**src/rtl/color_sensor_pkg.sv**
```systemverilog
// Shared encodings for the colour sensor scale/filter pins and the frequency-scale multipliers.
// Imported by both the colour reader and the sensor emulator.
package color_sensor_pkg;

  typedef enum logic [1:0] {
    FILT_RED   = 2'b00,
    FILT_BLUE  = 2'b01,
    FILT_CLEAR = 2'b10,
    FILT_GREEN = 2'b11
  } filt_e;

  typedef enum logic [1:0] {
    SCALE_OFF  = 2'b00,
    SCALE_2P   = 2'b01,
    SCALE_20P  = 2'b10,
    SCALE_100P = 2'b11
  } scale_e;

  localparam int MULT_W = 6;

  localparam logic [MULT_W-1:0] MULT_2P   = 6'd50;
  localparam logic [MULT_W-1:0] MULT_20P  = 6'd5;
  localparam logic [MULT_W-1:0] MULT_100P = 6'd1;

  // Lower output scale means a slower square wave, so the period multiplier grows.
  function automatic logic [MULT_W-1:0] scale_mult(input logic [1:0] s);
    case (s)
      SCALE_2P:   return MULT_2P;
      SCALE_20P:  return MULT_20P;
      SCALE_100P: return MULT_100P;
      default:    return '0;
    endcase
  endfunction

endpackage

```
**src/rtl/color_sensor_halfper_gen.sv**
```systemverilog
// Half-period counter and toggle for the emulated sensor square wave.
// eff_hp is latched at every half-period start; a latched zero holds the output low.
module color_sensor_halfper_gen #(
  parameter int HP_W = 24
) (
  input  logic            clk,
  input  logic            rst_n,
  input  logic            restart,
  input  logic            idle,
  input  logic [HP_W-1:0] eff_hp,
  output logic            sensor_freq,
  output logic            rise_pulse
);

  logic [HP_W-1:0] cnt_p1;
  logic [HP_W-1:0] eff_p1;

  // Stage p1: counter, latched half-period and output registers
  always_ff @(posedge clk or negedge rst_n) begin
    if (!rst_n) begin
      cnt_p1      <= '0;
      eff_p1      <= '0;
      sensor_freq <= 1'b0;
      rise_pulse  <= 1'b0;
    end else if (idle) begin
      cnt_p1      <= '0;
      sensor_freq <= 1'b0;
      rise_pulse  <= 1'b0;
    end else if (restart || eff_p1 == '0) begin
      cnt_p1      <= '0;
      eff_p1      <= eff_hp;
      sensor_freq <= 1'b0;
      rise_pulse  <= 1'b0;
    end else if (cnt_p1 == eff_p1 - HP_W'(1)) begin
      cnt_p1 <= '0;
      eff_p1 <= eff_hp;
      if (eff_hp == '0) begin
        sensor_freq <= 1'b0;
        rise_pulse  <= 1'b0;
      end else begin
        sensor_freq <= ~sensor_freq;
        rise_pulse  <= ~sensor_freq;
      end
    end else begin
      cnt_p1     <= cnt_p1 + HP_W'(1);
      rise_pulse <= 1'b0;
    end
  end

endmodule

```
**src/rtl/color_sensor_emulator.sv**
```systemverilog
// Emulates the colour sensor frequency output from the scale/filter/enable pins,
// with runtime-programmable full-scale half-periods per channel.
module color_sensor_emulator
  import color_sensor_pkg::*;
#(
  parameter int HP_W         = 24,
  parameter int DEF_RED_HP   = 500,
  parameter int DEF_BLUE_HP  = 700,
  parameter int DEF_CLEAR_HP = 200,
  parameter int DEF_GREEN_HP = 600
) (
  input  logic            clk,
  input  logic            rst_n,
  input  logic [1:0]      scale,
  input  logic [1:0]      filter,
  input  logic            enf,
  input  logic            cfg_we,
  input  logic [1:0]      cfg_sel,
  input  logic [HP_W-1:0] cfg_hp,
  output logic            sensor_freq,
  output logic            rise_pulse
);

  localparam int PROD_W = HP_W + MULT_W;

  function automatic logic [HP_W-1:0] sat_hp(input logic [PROD_W-1:0] p);
    if (|p[PROD_W-1:HP_W]) return '1;
    return p[HP_W-1:0];
  endfunction

  logic [HP_W-1:0]   hp_q [4];
  logic [1:0]        filt_p1;
  logic [1:0]        scale_p1;
  logic              enf_p1;
  logic              first_p1;
  logic [HP_W-1:0]   hp_sel_p0;
  logic [PROD_W-1:0] prod_p0;
  logic [HP_W-1:0]   eff_hp_p0;
  logic              restart_p0;
  logic              idle_p0;

  always_ff @(posedge clk or negedge rst_n) begin
    if (!rst_n) begin
      hp_q[FILT_RED]   <= HP_W'(DEF_RED_HP);
      hp_q[FILT_BLUE]  <= HP_W'(DEF_BLUE_HP);
      hp_q[FILT_CLEAR] <= HP_W'(DEF_CLEAR_HP);
      hp_q[FILT_GREEN] <= HP_W'(DEF_GREEN_HP);
    end else if (cfg_we) begin
      hp_q[cfg_sel] <= cfg_hp;
    end
  end

  // first_p1 makes the first active cycle after reset behave as a selection change
  always_ff @(posedge clk or negedge rst_n) begin
    if (!rst_n) begin
      filt_p1  <= '0;
      scale_p1 <= '0;
      enf_p1   <= 1'b0;
      first_p1 <= 1'b1;
    end else begin
      filt_p1  <= filter;
      scale_p1 <= scale;
      enf_p1   <= enf;
      first_p1 <= 1'b0;
    end
  end

  // Stage p0: a same-cycle write to the selected channel bypasses the register
  assign hp_sel_p0  = (cfg_we && cfg_sel == filter) ? cfg_hp : hp_q[filter];
  assign prod_p0    = PROD_W'(hp_sel_p0) * PROD_W'(scale_mult(scale));
  assign eff_hp_p0  = sat_hp(prod_p0);
  assign restart_p0 = first_p1 | (filter != filt_p1) | (scale != scale_p1) | (enf & ~enf_p1);
  assign idle_p0    = ~enf | (scale == SCALE_OFF);

  color_sensor_halfper_gen #(
    .HP_W(HP_W)
  ) u_gen (
    .clk        (clk),
    .rst_n      (rst_n),
    .restart    (restart_p0),
    .idle       (idle_p0),
    .eff_hp     (eff_hp_p0),
    .sensor_freq(sensor_freq),
    .rise_pulse (rise_pulse)
  );

endmodule

```
**config.mk**
```make
export PLATFORM = asap7
export DESIGN_NAME = color_sensor_emulator
export DESIGN_NICKNAME = d
export VERILOG_FILES = /design/src/rtl/color_sensor_pkg.sv /design/src/rtl/color_sensor_halfper_gen.sv /design/src/rtl/color_sensor_emulator.sv
export SDC_FILE = /design/constraint.sdc
export NUM_CORES = 1
export LEC_CHECK = 0
export BUFFER_PORTS_ARGS = -buffer_cell BUFx2_ASAP7_75t_R
export CAP_MARGIN = 40
export CORE_AREA = 3 3 27 27.2
export CORNER = TC
export DETAILED_ROUTE_END_ITERATION = 7
export DIE_AREA = 0 0 30 30.2
export PLACE_DENSITY = 0.64
export SYNTH_ARGS = -nofsm -noshare
export SYNTH_HDL_FRONTEND = slang
export SYNTH_HIERARCHICAL = 1
export SYNTH_MINIMUM_KEEP_SIZE = 0
export SYNTH_SLANG_ARGS = --single-unit
```
**constraint.sdc**
```tcl
# times in ps, capacitances in fF
create_clock -name clk -period 900 [get_ports clk]
set_input_delay 0 -clock clk [delete_from_list [all_inputs] [get_ports clk]]
set_output_delay 0 -clock clk [all_outputs]
set_load 2 [all_outputs]
```
==> flow_metrics.tcl, run 1 <==
set metrics [dict create \
    outcome "finished, final reports clean" \
    post-synth-top-count-cell "AO21x1" \
    ant_nets 0 \
    drt-total-wl_mm 5.00 \
    critical_path_arrival_ps 971 \
    rsz_0062_raised_after_global_routing "true" \
    timing_worst_slew_pin_value_ps 232 \
    power_frac_clock_pct 23.9 \
    worst_setup_end_kind "flip-flop" \
    first_pass_detailed_route_iteration_total 4 \
    hold-worst-slack_ps 6.69 \
    timing.max_slew.rel_slack_pct 27.4 \
    root_buffer "BUFx8" \
    gpl.final_weighted_congestion 0.584 \
    criticalPathCategory "reg -> reg" \
    postSynth.asyncResetShare_pct 100 \
    seq_power_share_pct 21.9 \
    syn2layout_area_growth_pct 23.5 \
    number_of_sinks_driven_by_the_clock_tree 152 \
    period_minus_slack_ps 897 \
    maxClockFrequency_mhz 1110 \
    p_sw_share_pct 38.7 \
    portBuffers 35 \
    final-max-slew-violation-count 0 \
    power.density_cell_area_nw_per_um2 4160 \
    yosys-top-cells-area "DFFASRHQNx1 27%, AO21x1 7.1%, XNOR2x2 5.2%, AND2x2 5.1%, NOR2x1 4.8%" \
    timing.clock.skew_ps 19.3 \
    overflow 0 \
    synth_seq_area_share_pct 27.3 \
    postSynthRegisterBits 152 \
    tritoncts "done" \
    intPower_mw 0.665 \
    chipHeight_microns 30.2 \
    std_cell_rows 88 \
    grt_util_all_layers_pct 6.64 \
    dieArea_sq_um 906 \
    comb_power_share_pct 54.2 \
    synthesis.yosys.warnings 33 \
    via_count_of_the_first_global_routing_pass 15500 \
    post-place-cells 2079 \
    synth_top_area_share_pct 27.3 \
    post_synth_most_frequent_cells "172 x AO21x1, 152 x DFFASRHQNx1, 122 x AND2x2" \
    power.ir.vdd_worst_mv 1.61 \
    via_per_inst 7.40 \
    synth_area_per_cell_sq_um 0.131 \
    detail_route.wl_per_cell_microns 2.17 \
    yosysUniqueCellTypes 48 \
    synthesis.instances 1605 \
    drive_above_1_share_pct 46.1 \
    cp_data_required_time_ps 973 \
    die_width_microns 30 \
    i_o_pins 36 \
    antenna_cells_inserted 0 \
    post-synth-top-area-cell "DFFASRHQNx1" \
    layout_worst_path_cycle_share_pct 99.7 \
    cpMaxStageDelayCell "FAx1" \
    mappedNetlistArea_sq_um 211 \
    grt_pass1_wl_mm 7.94 \
    cp-start-kind "flip-flop" \
    insertion_delay_ps 95 \
    grt_max_degree 81 \
    clock_tree.buffer_depth 2 \
    initialDrtViolationCount 445 \
    crit_fanout 5 \
    final_hold_viol_count 0 \
    power.net_switching_mw 0.419 \
    final-setup-viol-count 0 \
    maxCapViolCount 0 \
    cts_buffers 17 \
    route.vias.total 17000 \
    delay_of_the_slowest_critical_path_stage_ps 67 \
    tns_ps 0 \
    design.final.nets 2167 \
    clk_transition_reported_paths_ps 17 \
    cts-htree-levels 4 \
    placeableCoreArea_sq_um 570 \
    drc_errors 0 \
    effective_utilization_at_floorplan_pct 37.0 \
    hold_class "in -> reg" \
    post_layout_nonfiller_instances 2301 \
    p_leak_nw 202 \
    place.detailed.hpwl_mm 3.68 \
    postSynth.topFlopCell "DFFASRHQNx1" \
]
## registers in the layout, indices dropped and copies added (netlist names)
register           cells
hp_q                  96
u_gen/eff_p1          24
u_gen/sensor_freq      1
u_gen/cnt_p1          24
enf_p1                 1
filt_p1                2
u_gen/rise_pulse       1
scale_p1               2
first_p1               1
## final cells by class
cell class / count / area [sq um]
multi-input cells: 1249 / 141
repair buffers: 447 / 37.7
tie cells: 153 / 6.69
inverters: 92 / 4.14
well taps: 176 / 5.13
clock inverters: 15 / 3.12
flip-flops and latches: 152 / 57.6
fillers: 2769 / 309
clock buffers: 17 / 5.31
## worst paths after layout
kind                                       from                            end  cells past startpoint  slack, ps
max                        hp_q[40]$_DFFE_PN0P_  u_gen/sensor_freq$_DFFE_PN0P_                     26          3
min                                         enf               enf_p1$_DFF_PN0_                      6          7
max reg2reg                hp_q[40]$_DFFE_PN0P_  u_gen/sensor_freq$_DFFE_PN0P_                     26          3
min reg2reg                hp_q[93]$_DFFE_PN0P_           hp_q[93]$_DFFE_PN0P_                      1         59
max in group asynchronous                 rst_n            hp_q[9]$_DFFE_PN1P_                      6        779
min in group asynchronous                 rst_n           hp_q[91]$_DFFE_PN0P_                      6         12
## power groups by stage
| stage | Combinational (mW) | Clock [mW] | Sequential, mW |
|---|---|---|---|
| 2_1_floorplan | 0.433 | 0 | 0.232 |
| 3_3_place_gp | 0.550 | 0 | 0.240 |
| 3_5_place_dp | 0.555 | 0 | 0.240 |
| 4_1_cts | 0.583 | 0.262 | 0.237 |
| 5_1_grt | 0.613 | 0.268 | 0.239 |
| 6_report | 0.588 | 0.259 | 0.237 |
## worst max-delay path: cells and delay by family, from the launching register on
kind	cells	cell delay, ps
AND/OR/NAND/NOR	12	419
buffers and inverters	1	7
adder cells (fa/ha/maj)	4	152
AO/OA/AOI/OAI	9	236
flip-flops	1	62
## through the flow
stage | util (%) | setup WS, ps | instance area (sq um) | power (mW)
final | 45.7 | 2.76 | 260 | 1.08
after global routing | 45.7 | -22.5 | 260 | 1.12
after CTS | 45.6 | -1.73 | 260 | 1.08
after detailed placement | 41.7 | -29.7 | 237 | 0.795
after global placement | 41.7 | -21.7 | 237 | 0.790
after floorplan | - | 0.403 | 219 | 0.665
## kinds of logic (layout without fill, tap and decap cells)
group / after synthesis / after routing / share of synthesized area, %
AOI/OAI and AO/OA: 466 / 466 / 26.4
xor gates and xnor gates: 124 / 125 / 9.43
adders and majority gates: 49 / 49 / 3.77
buffers and inverters: 204 / 571 / 6.24
DFF: 152 / 152 / 27.3
other: 3 / 153 / 0.0622
and+or+nand+nor: 607 / 609 / 26.8
## per-layer routing
layer  up-vias  wire (microns)  global-route usage, %
M2        9546            1880                   15.0
M6           0               0                      0
M5           2              81                   1.25
M3         871            2620                   14.1
M4          77             420                   1.67
M1        6533               -                      -
M7           -               0                      0
## what timing repair did
action                                  4_1_cts  5_1_grt
setup buffers                                17        4
hold endpoints to repair                    176        6
endpoints found under the setup margin        2        2
pin swaps                                    21        9
hold buffers                                163        3
cloned                                        3        0
## placed cells by master, fill, tap and decap left out, drive strengths merged
cell and n:
AND2 123, AND3 93, AND4 27, AND5 12, AO21 172, AO211 21, AO22 40, AO221 2
AO222 1, AO31 10, AO32 5, AO33 2, AOI21 24, AOI211 19, AOI22 5, BUF 464
CKINVDC 5, DFFASRHQN 152, FA 21, INV 102, MAJ 28, NAND2 87, NAND3 5, NOR2 115
NOR3 6, OA21 66, OA211 50, OA222 1, OA31 12, OA33 2, OAI21 34, OR2 25
OR3 51, OR4 30, OR5 35, TIEHI 152, TIELO 1, XNOR2 68, XOR2 57
Note: power is estimated with default switching activity, not from simulation.
==> run 2, diff against run 1 <==
--- a/config.mk
+++ b/config.mk
@@ -11,7 +11,8 @@
 export CORNER = TC
 export DETAILED_ROUTE_END_ITERATION = 7
 export DIE_AREA = 0 0 30 30.2
-export PLACE_DENSITY = 0.64
+export PLACE_DENSITY = 0.62
+export REMOVE_ABC_BUFFERS = 1
 export SYNTH_ARGS = -nofsm -noshare
 export SYNTH_HDL_FRONTEND = slang
 export SYNTH_HIERARCHICAL = 1
==> run 2 against run 1 <==
The flow now finishes with violations (negative hold slack, negative setup slack). Power up 1.2%. Worst setup slack worse by 8.2 ps. Die area unchanged. First-iteration DRC count down 5.4%. Critical path depth unchanged. Count of clock-buffer cells in the layout unchanged. Critical endpoint unchanged. Clock skew up 14 ps. Critical path type unchanged. Cell count up 1.7%. Fmax down 0.91%.
==> flow_metrics.tcl, run 2 (same netlist as run 1, synthesis figures left out) <==
set metrics [dict create \
    outcome "finished with violations" \
    failed_checks "negative hold slack, negative setup slack" \
    via_per_inst 7.32 \
    drive_above_1_share_pct 46.9 \
    largest_registers "hp_q x96, u_gen/cnt_p1 x24, u_gen/eff_p1 x24" \
    clock_tree.buffer_depth 2 \
    power_frac_clock_pct 23.8 \
    detail_route.wl_per_cell_microns 2.16 \
    grt_util_all_layers_pct 6.68 \
    initialDrtViolationCount 421 \
    criticalPathCategory "reg -> reg" \
    period_minus_slack_ps 905 \
    drc_errors 0 \
    hold-worst-slack_ps -0.867 \
    cp-start-kind "flip-flop" \
    i_o_pins 36 \
    portBuffers 35 \
    preCtsSetupSlack_ps -33.4 \
    p_leak_nw 207 \
    final_hold_viol_count 1 \
    layout_worst_path_cycle_share_pct 101 \
    worst_path_dominant_cell_family "simple AND/OR/NAND/NOR gates" \
    antenna_cells_inserted 0 \
    path_common_cell "OA21x2" \
    largest_register_by_flop_count "hp_q" \
    seq_power_share_pct 21.6 \
    dieArea_sq_um 906 \
    chipHeight_microns 30.2 \
    cpMaxStageDelayCell "FAx1" \
    place.detailed.hpwl_mm 3.72 \
    syn2layout_area_growth_pct 25.6 \
    delay_of_the_slowest_critical_path_stage_ps 72 \
    final.setup.worst_slack_ps -5.48 \
    cts_buffers 17 \
    design.final.nets 2206 \
    route.vias.total 17100 \
    clk_transition_reported_paths_ps 19 \
    placeableCoreArea_sq_um 570 \
    timing_worst_slew_pin_value_ps 236 \
    drt-total-wl_mm 5.06 \
    maxCapViolCount 0 \
    final_core_util_pct 46.5 \
    worst_setup_end_kind "flip-flop" \
    std_cell_rows 88 \
    cp_data_required_time_ps 973 \
    critical_path_arrival_ps 979 \
    final-max-slew-violation-count 0 \
    timing.clock.skew_ps 33.5 \
    root_buffer "BUFx8" \
    power.net_switching_mw 0.422 \
    crit_fanout 7 \
    timing.critical_path.buf_inv 3 \
    first_pass_detailed_route_iteration_total 4 \
    intPower_mw 0.676 \
    effective_utilization_at_floorplan_pct 37.0 \
    via_count_of_the_first_global_routing_pass 15600 \
    grt_max_degree 43 \
    tritoncts "done" \
    ant_nets 0 \
    overflow 0 \
    die_width_microns 30 \
    timing.max_slew.rel_slack_pct 26.4 \
    mostFrequentLayoutCells "250 x BUFx3, 207 x BUFx2, 172 x AO21x1, 152 x DFFASRHQNx1, 152 x TIEHIx1" \
    gpl.final_weighted_congestion 0.590 \
    number_of_sinks_driven_by_the_clock_tree 152 \
    insertion_delay_ps 104 \
    power.density_cell_area_nw_per_um2 4140 \
    rsz_0062_raised_after_global_routing "true" \
    p_sw_share_pct 38.4 \
    hold_class "in -> reg" \
    grt_pass1_wl_mm 7.96 \
    layout_commonest_cell "BUFx3" \
    cts-htree-levels 4 \
    maxClockFrequency_mhz 1100 \
    largest_register_ffs 96 \
    comb_power_share_pct 54.6 \
    final-setup-viol-count 2 \
    power.ir.vdd_worst_mv 1.88 \
]
## run 2: area by class of cell
class,count,area (sq um)
flip-flops and latches,152,57.6
inverters,92,4.13
repair buffers,486,41.5
clock inverters,15,4.18
clock buffers,17,5.31
tie cells,153,6.69
multi-input cells,1249,140
fillers,2845,305
well taps,176,5.13
## run 2: repair_timing
action | 4_1_cts | 5_1_grt
gates cloned | 2 | 1
setup endpoints to repair | 2 | 2
endpoints found under the hold margin | 167 | 36
hold buffers | 152 | 22
pin swaps | 8 | 35
setup buffers | 6 | 9
## run 2: worst min-delay path, delay by kind of cell
family	cells	cell delay (ps)
AND/OR/NAND/NOR	1	34
AO/OA/AOI/OAI	1	27
buffers and inverters	3	56
## run 2: metrics by stage
step	cells	setup TNS, ps	total power [mW]	cell area, sq um
6_report	2340	-5.63	1.10	265
3_5_place_dp	2116	-60.1	0.808	241
4_1_cts	2308	0	1.09	262
3_3_place_gp	2114	-37.4	0.803	240
2_1_floorplan	1643	-141	0.639	208
5_1_grt	2340	-31.7	1.14	265
## run 2: metal layers
| metal | vias to the layer above | global-route usage [%] | routed length [microns] |
|---|---|---|---|
| M7 | - | 0 | 0 |
| M6 | 0 | 0 | 0 |
| M5 | 0 | 1.37 | 95 |
| M4 | 65 | 1.76 | 416 |
| M3 | 806 | 14.1 | 2600 |
| M2 | 9653 | 15.0 | 1950 |
| M1 | 6610 | - | - |
## run 2: final timing paths
| check | endpoint | cells past startpoint | start | slack, ps |
|---|---|---|---|---|
| max | u_gen/sensor_freq$_DFFE_PN0P_ | 26 | hp_q[39]$_DFFE_PN0P_ | -5 |
| max reg2reg | u_gen/sensor_freq$_DFFE_PN0P_ | 26 | hp_q[39]$_DFFE_PN0P_ | -5 |
| max in group asynchronous | hp_q[80]$_DFFE_PN1P_ | 7 | rst_n | 789 |
| min in group asynchronous | hp_q[82]$_DFFE_PN0P_ | 6 | rst_n | 3 |
| min | hp_q[10]$_DFFE_PN0P_ | 5 | cfg_sel[1] | -0.9 |
| min reg2reg | hp_q[93]$_DFFE_PN0P_ | 1 | hp_q[93]$_DFFE_PN0P_ | 61 |
## run 2: power by group through the flow
| stage | clock, mW | combinational (mW) | sequential (mW) |
|---|---|---|---|
| 6_report | 0.261 | 0.600 | 0.237 |
| 5_1_grt | 0.272 | 0.625 | 0.239 |
| 4_1_cts | 0.263 | 0.590 | 0.237 |
| 3_5_place_dp | 0 | 0.567 | 0.240 |
| 3_3_place_gp | 0 | 0.563 | 0.240 |
| 2_1_floorplan | 0 | 0.404 | 0.235 |
==> run 3, diff against run 2 <==
--- a/config.mk
+++ b/config.mk
@@ -9,6 +9,7 @@
 export CAP_MARGIN = 40
 export CORE_AREA = 3 3 27 27.2
 export CORNER = TC
+export CTS_BUF_LIST = BUFx4_ASAP7_75t_R
 export DETAILED_ROUTE_END_ITERATION = 7
 export DIE_AREA = 0 0 30 30.2
 export PLACE_DENSITY = 0.62
==> run 3 against run 2 <==
The flow now finishes without violations. First-iteration DRC count fell by 6.4%. Register-to-register slack improved by 15 ps. Hold slack improved by 9.8 ps. Via count fell by 0.84%. Count of clock-buffer cells in the layout did not move. Cell count barely moved. Critical endpoint unchanged.
==> flow_metrics.tcl, run 3 (same netlist as run 1, synthesis figures left out) <==
set metrics [dict create \
    outcome "finished, final reports clean" \
    detail_route.wl_per_cell_microns 2.14 \
    initialDrtViolationCount 394 \
    dpl_cell_area_sq_um 241 \
    die_width_microns 30 \
    via_count_of_the_first_global_routing_pass 15600 \
    i_o_pins 36 \
    final.setup.worst_slack_ps 9.91 \
    clk_transition_reported_paths_ps 34 \
    place.detailed.hpwl_mm 3.72 \
    drc_errors 0 \
    gpl.final_weighted_congestion 0.590 \
    timing.max_slew.rel_slack_pct 25.8 \
    grt_max_degree 61 \
    chipHeight_microns 30.2 \
    std_cell_rows 88 \
    final_hold_viol_count 0 \
    cp_data_required_time_ps 981 \
    number_of_sinks_driven_by_the_clock_tree 152 \
    portBuffers 35 \
    via_per_inst 7.27 \
    placeableCoreArea_sq_um 570 \
    layout_worst_path_cycle_share_pct 98.9 \
    timing_worst_slew_pin_value_ps 237 \
    rsz_0062_raised_after_global_routing "true" \
    insertion_delay_ps 92 \
    grt_pass1_wl_mm 7.92 \
    antenna_cells_inserted 0 \
    ff2ff_setup_slack_ps 10 \
    largest_register_ffs 96 \
    timing.clock.skew_ps 12.0 \
    preCtsSetupSlack_ps -33.4 \
    finalPower_mw 0.987 \
    worst_setup_end_kind "flip-flop" \
    criticalPathCategory "reg -> reg" \
    maxClockFrequency_mhz 1120 \
    drt-total-wl_mm 5.00 \
    worst_path_dominant_cell_family "simple AND/OR/NAND/NOR gates" \
    power.ir.vdd_worst_mv 1.27 \
    cts_buffers 17 \
    ant_nets 0 \
    design.final.nets 2204 \
    overflow 0 \
    maxCapViolCount 0 \
    period_minus_slack_ps 890 \
    dieArea_sq_um 906 \
    route.vias.total 17000 \
    cpMaxStageDelayCell "DFFASRHQNx1" \
    grt_util_all_layers_pct 6.62 \
    mostFrequentLayoutCells "252 x BUFx3, 203 x BUFx2, 172 x AO21x1, 152 x DFFASRHQNx1, 152 x TIEHIx1" \
    post_layout_nonfiller_instances 2338 \
    final-max-slew-violation-count 0 \
    design_area_sq_um 261 \
    post-place-cells 2116 \
    crit_fanout 7 \
    tritoncts "done" \
    first_pass_detailed_route_iteration_total 4 \
    effective_utilization_at_floorplan_pct 37.0 \
    timing.critical_path.buf_inv 1 \
    cts-htree-levels 4 \
    syn2layout_area_growth_pct 23.9 \
    p_leak_nw 200 \
    hold-worst-slack_ps 8.97 \
    cp-start-kind "flip-flop" \
    layout_commonest_cell "BUFx3" \
    clock_tree.buffer_depth 2 \
    hold_class "in -> reg" \
    power.density_cell_area_nw_per_um2 3780 \
    largest_registers "hp_q x96, u_gen/cnt_p1 x24, u_gen/eff_p1 x24" \
    final-setup-viol-count 0 \
    drive_above_1_share_pct 46.8 \
    critical_path_arrival_ps 971 \
    root_buffer "BUFx4" \
    delay_of_the_slowest_critical_path_stage_ps 68 \
    largest_register_by_flop_count "hp_q" \
]
-- run 3: power breakdown --
part | total, mW | switching (mW) | internal (mW)
Clock | 0.152 | 0.102 | 0.0502
Sequential | 0.235 | 0.0355 | 0.200
Combinational | 0.600 | 0.268 | 0.331
-- run 3: tightest hold or removal path: stages --
cell and delay (ps):
BUFx2 15, BUFx2 17, BUFx2 17, BUFx2 21
BUFx2 24, AO21x1 22
-- run 3: final timing paths --
check,startpoint,end,depth (start not counted)
max in group asynchronous,rst_n,hp_q[76]$_DFFE_PN1P_,8
max reg2reg,hp_q[10]$_DFFE_PN0P_,u_gen/sensor_freq$_DFFE_PN0P_,27
min in group asynchronous,rst_n,hp_q[79]$_DFFE_PN1P_,7
max,hp_q[10]$_DFFE_PN0P_,u_gen/sensor_freq$_DFFE_PN0P_,27
min,cfg_hp[16],hp_q[40]$_DFFE_PN0P_,6
min reg2reg,hp_q[93]$_DFFE_PN0P_,hp_q[93]$_DFFE_PN0P_,1
-- run 3: per-layer routing --
layer / global-route usage (%) / vias to the layer above / wire, microns
M1: - / 6606 / -
M2: 14.9 / 9529 / 1940
M3: 14.1 / 795 / 2580
M4: 1.57 / 60 / 386
M5: 1.34 / 0 / 90
M6: 0 / 0 / 0
M7: 0 / - / 0
-- run 3: area by class of cell --
type | count | area [sq um]
Clock buffer | 17 | 1.74
Clock inverter | 15 | 4.18
Fill cell | 2876 | 308
Inverter | 92 | 4.11
Multi-Input combinational cell | 1249 | 140
Sequential cell | 152 | 57.6
Tap cell | 176 | 5.13
Tie cell | 153 | 6.69
Timing Repair Buffer | 484 | 41.4
-- run 3: stage by stage --
stage | utilization [%] | setup TNS [ps]
2_1_floorplan | - | -141
3_3_place_gp | 42.2 | -37.4
3_5_place_dp | 42.3 | -60.1
4_1_cts | 45.6 | 0
5_1_grt | 45.9 | -5.51
6_report | 45.9 | 0
-- run 3: what timing repair did --
item,4_1_cts,5_1_grt
cloned,2,1
endpoints found under the hold margin,169,2
setup buffers,5,12
hold buffers,169,1
endpoints found under the setup margin,2,2
pin swaps,8,32
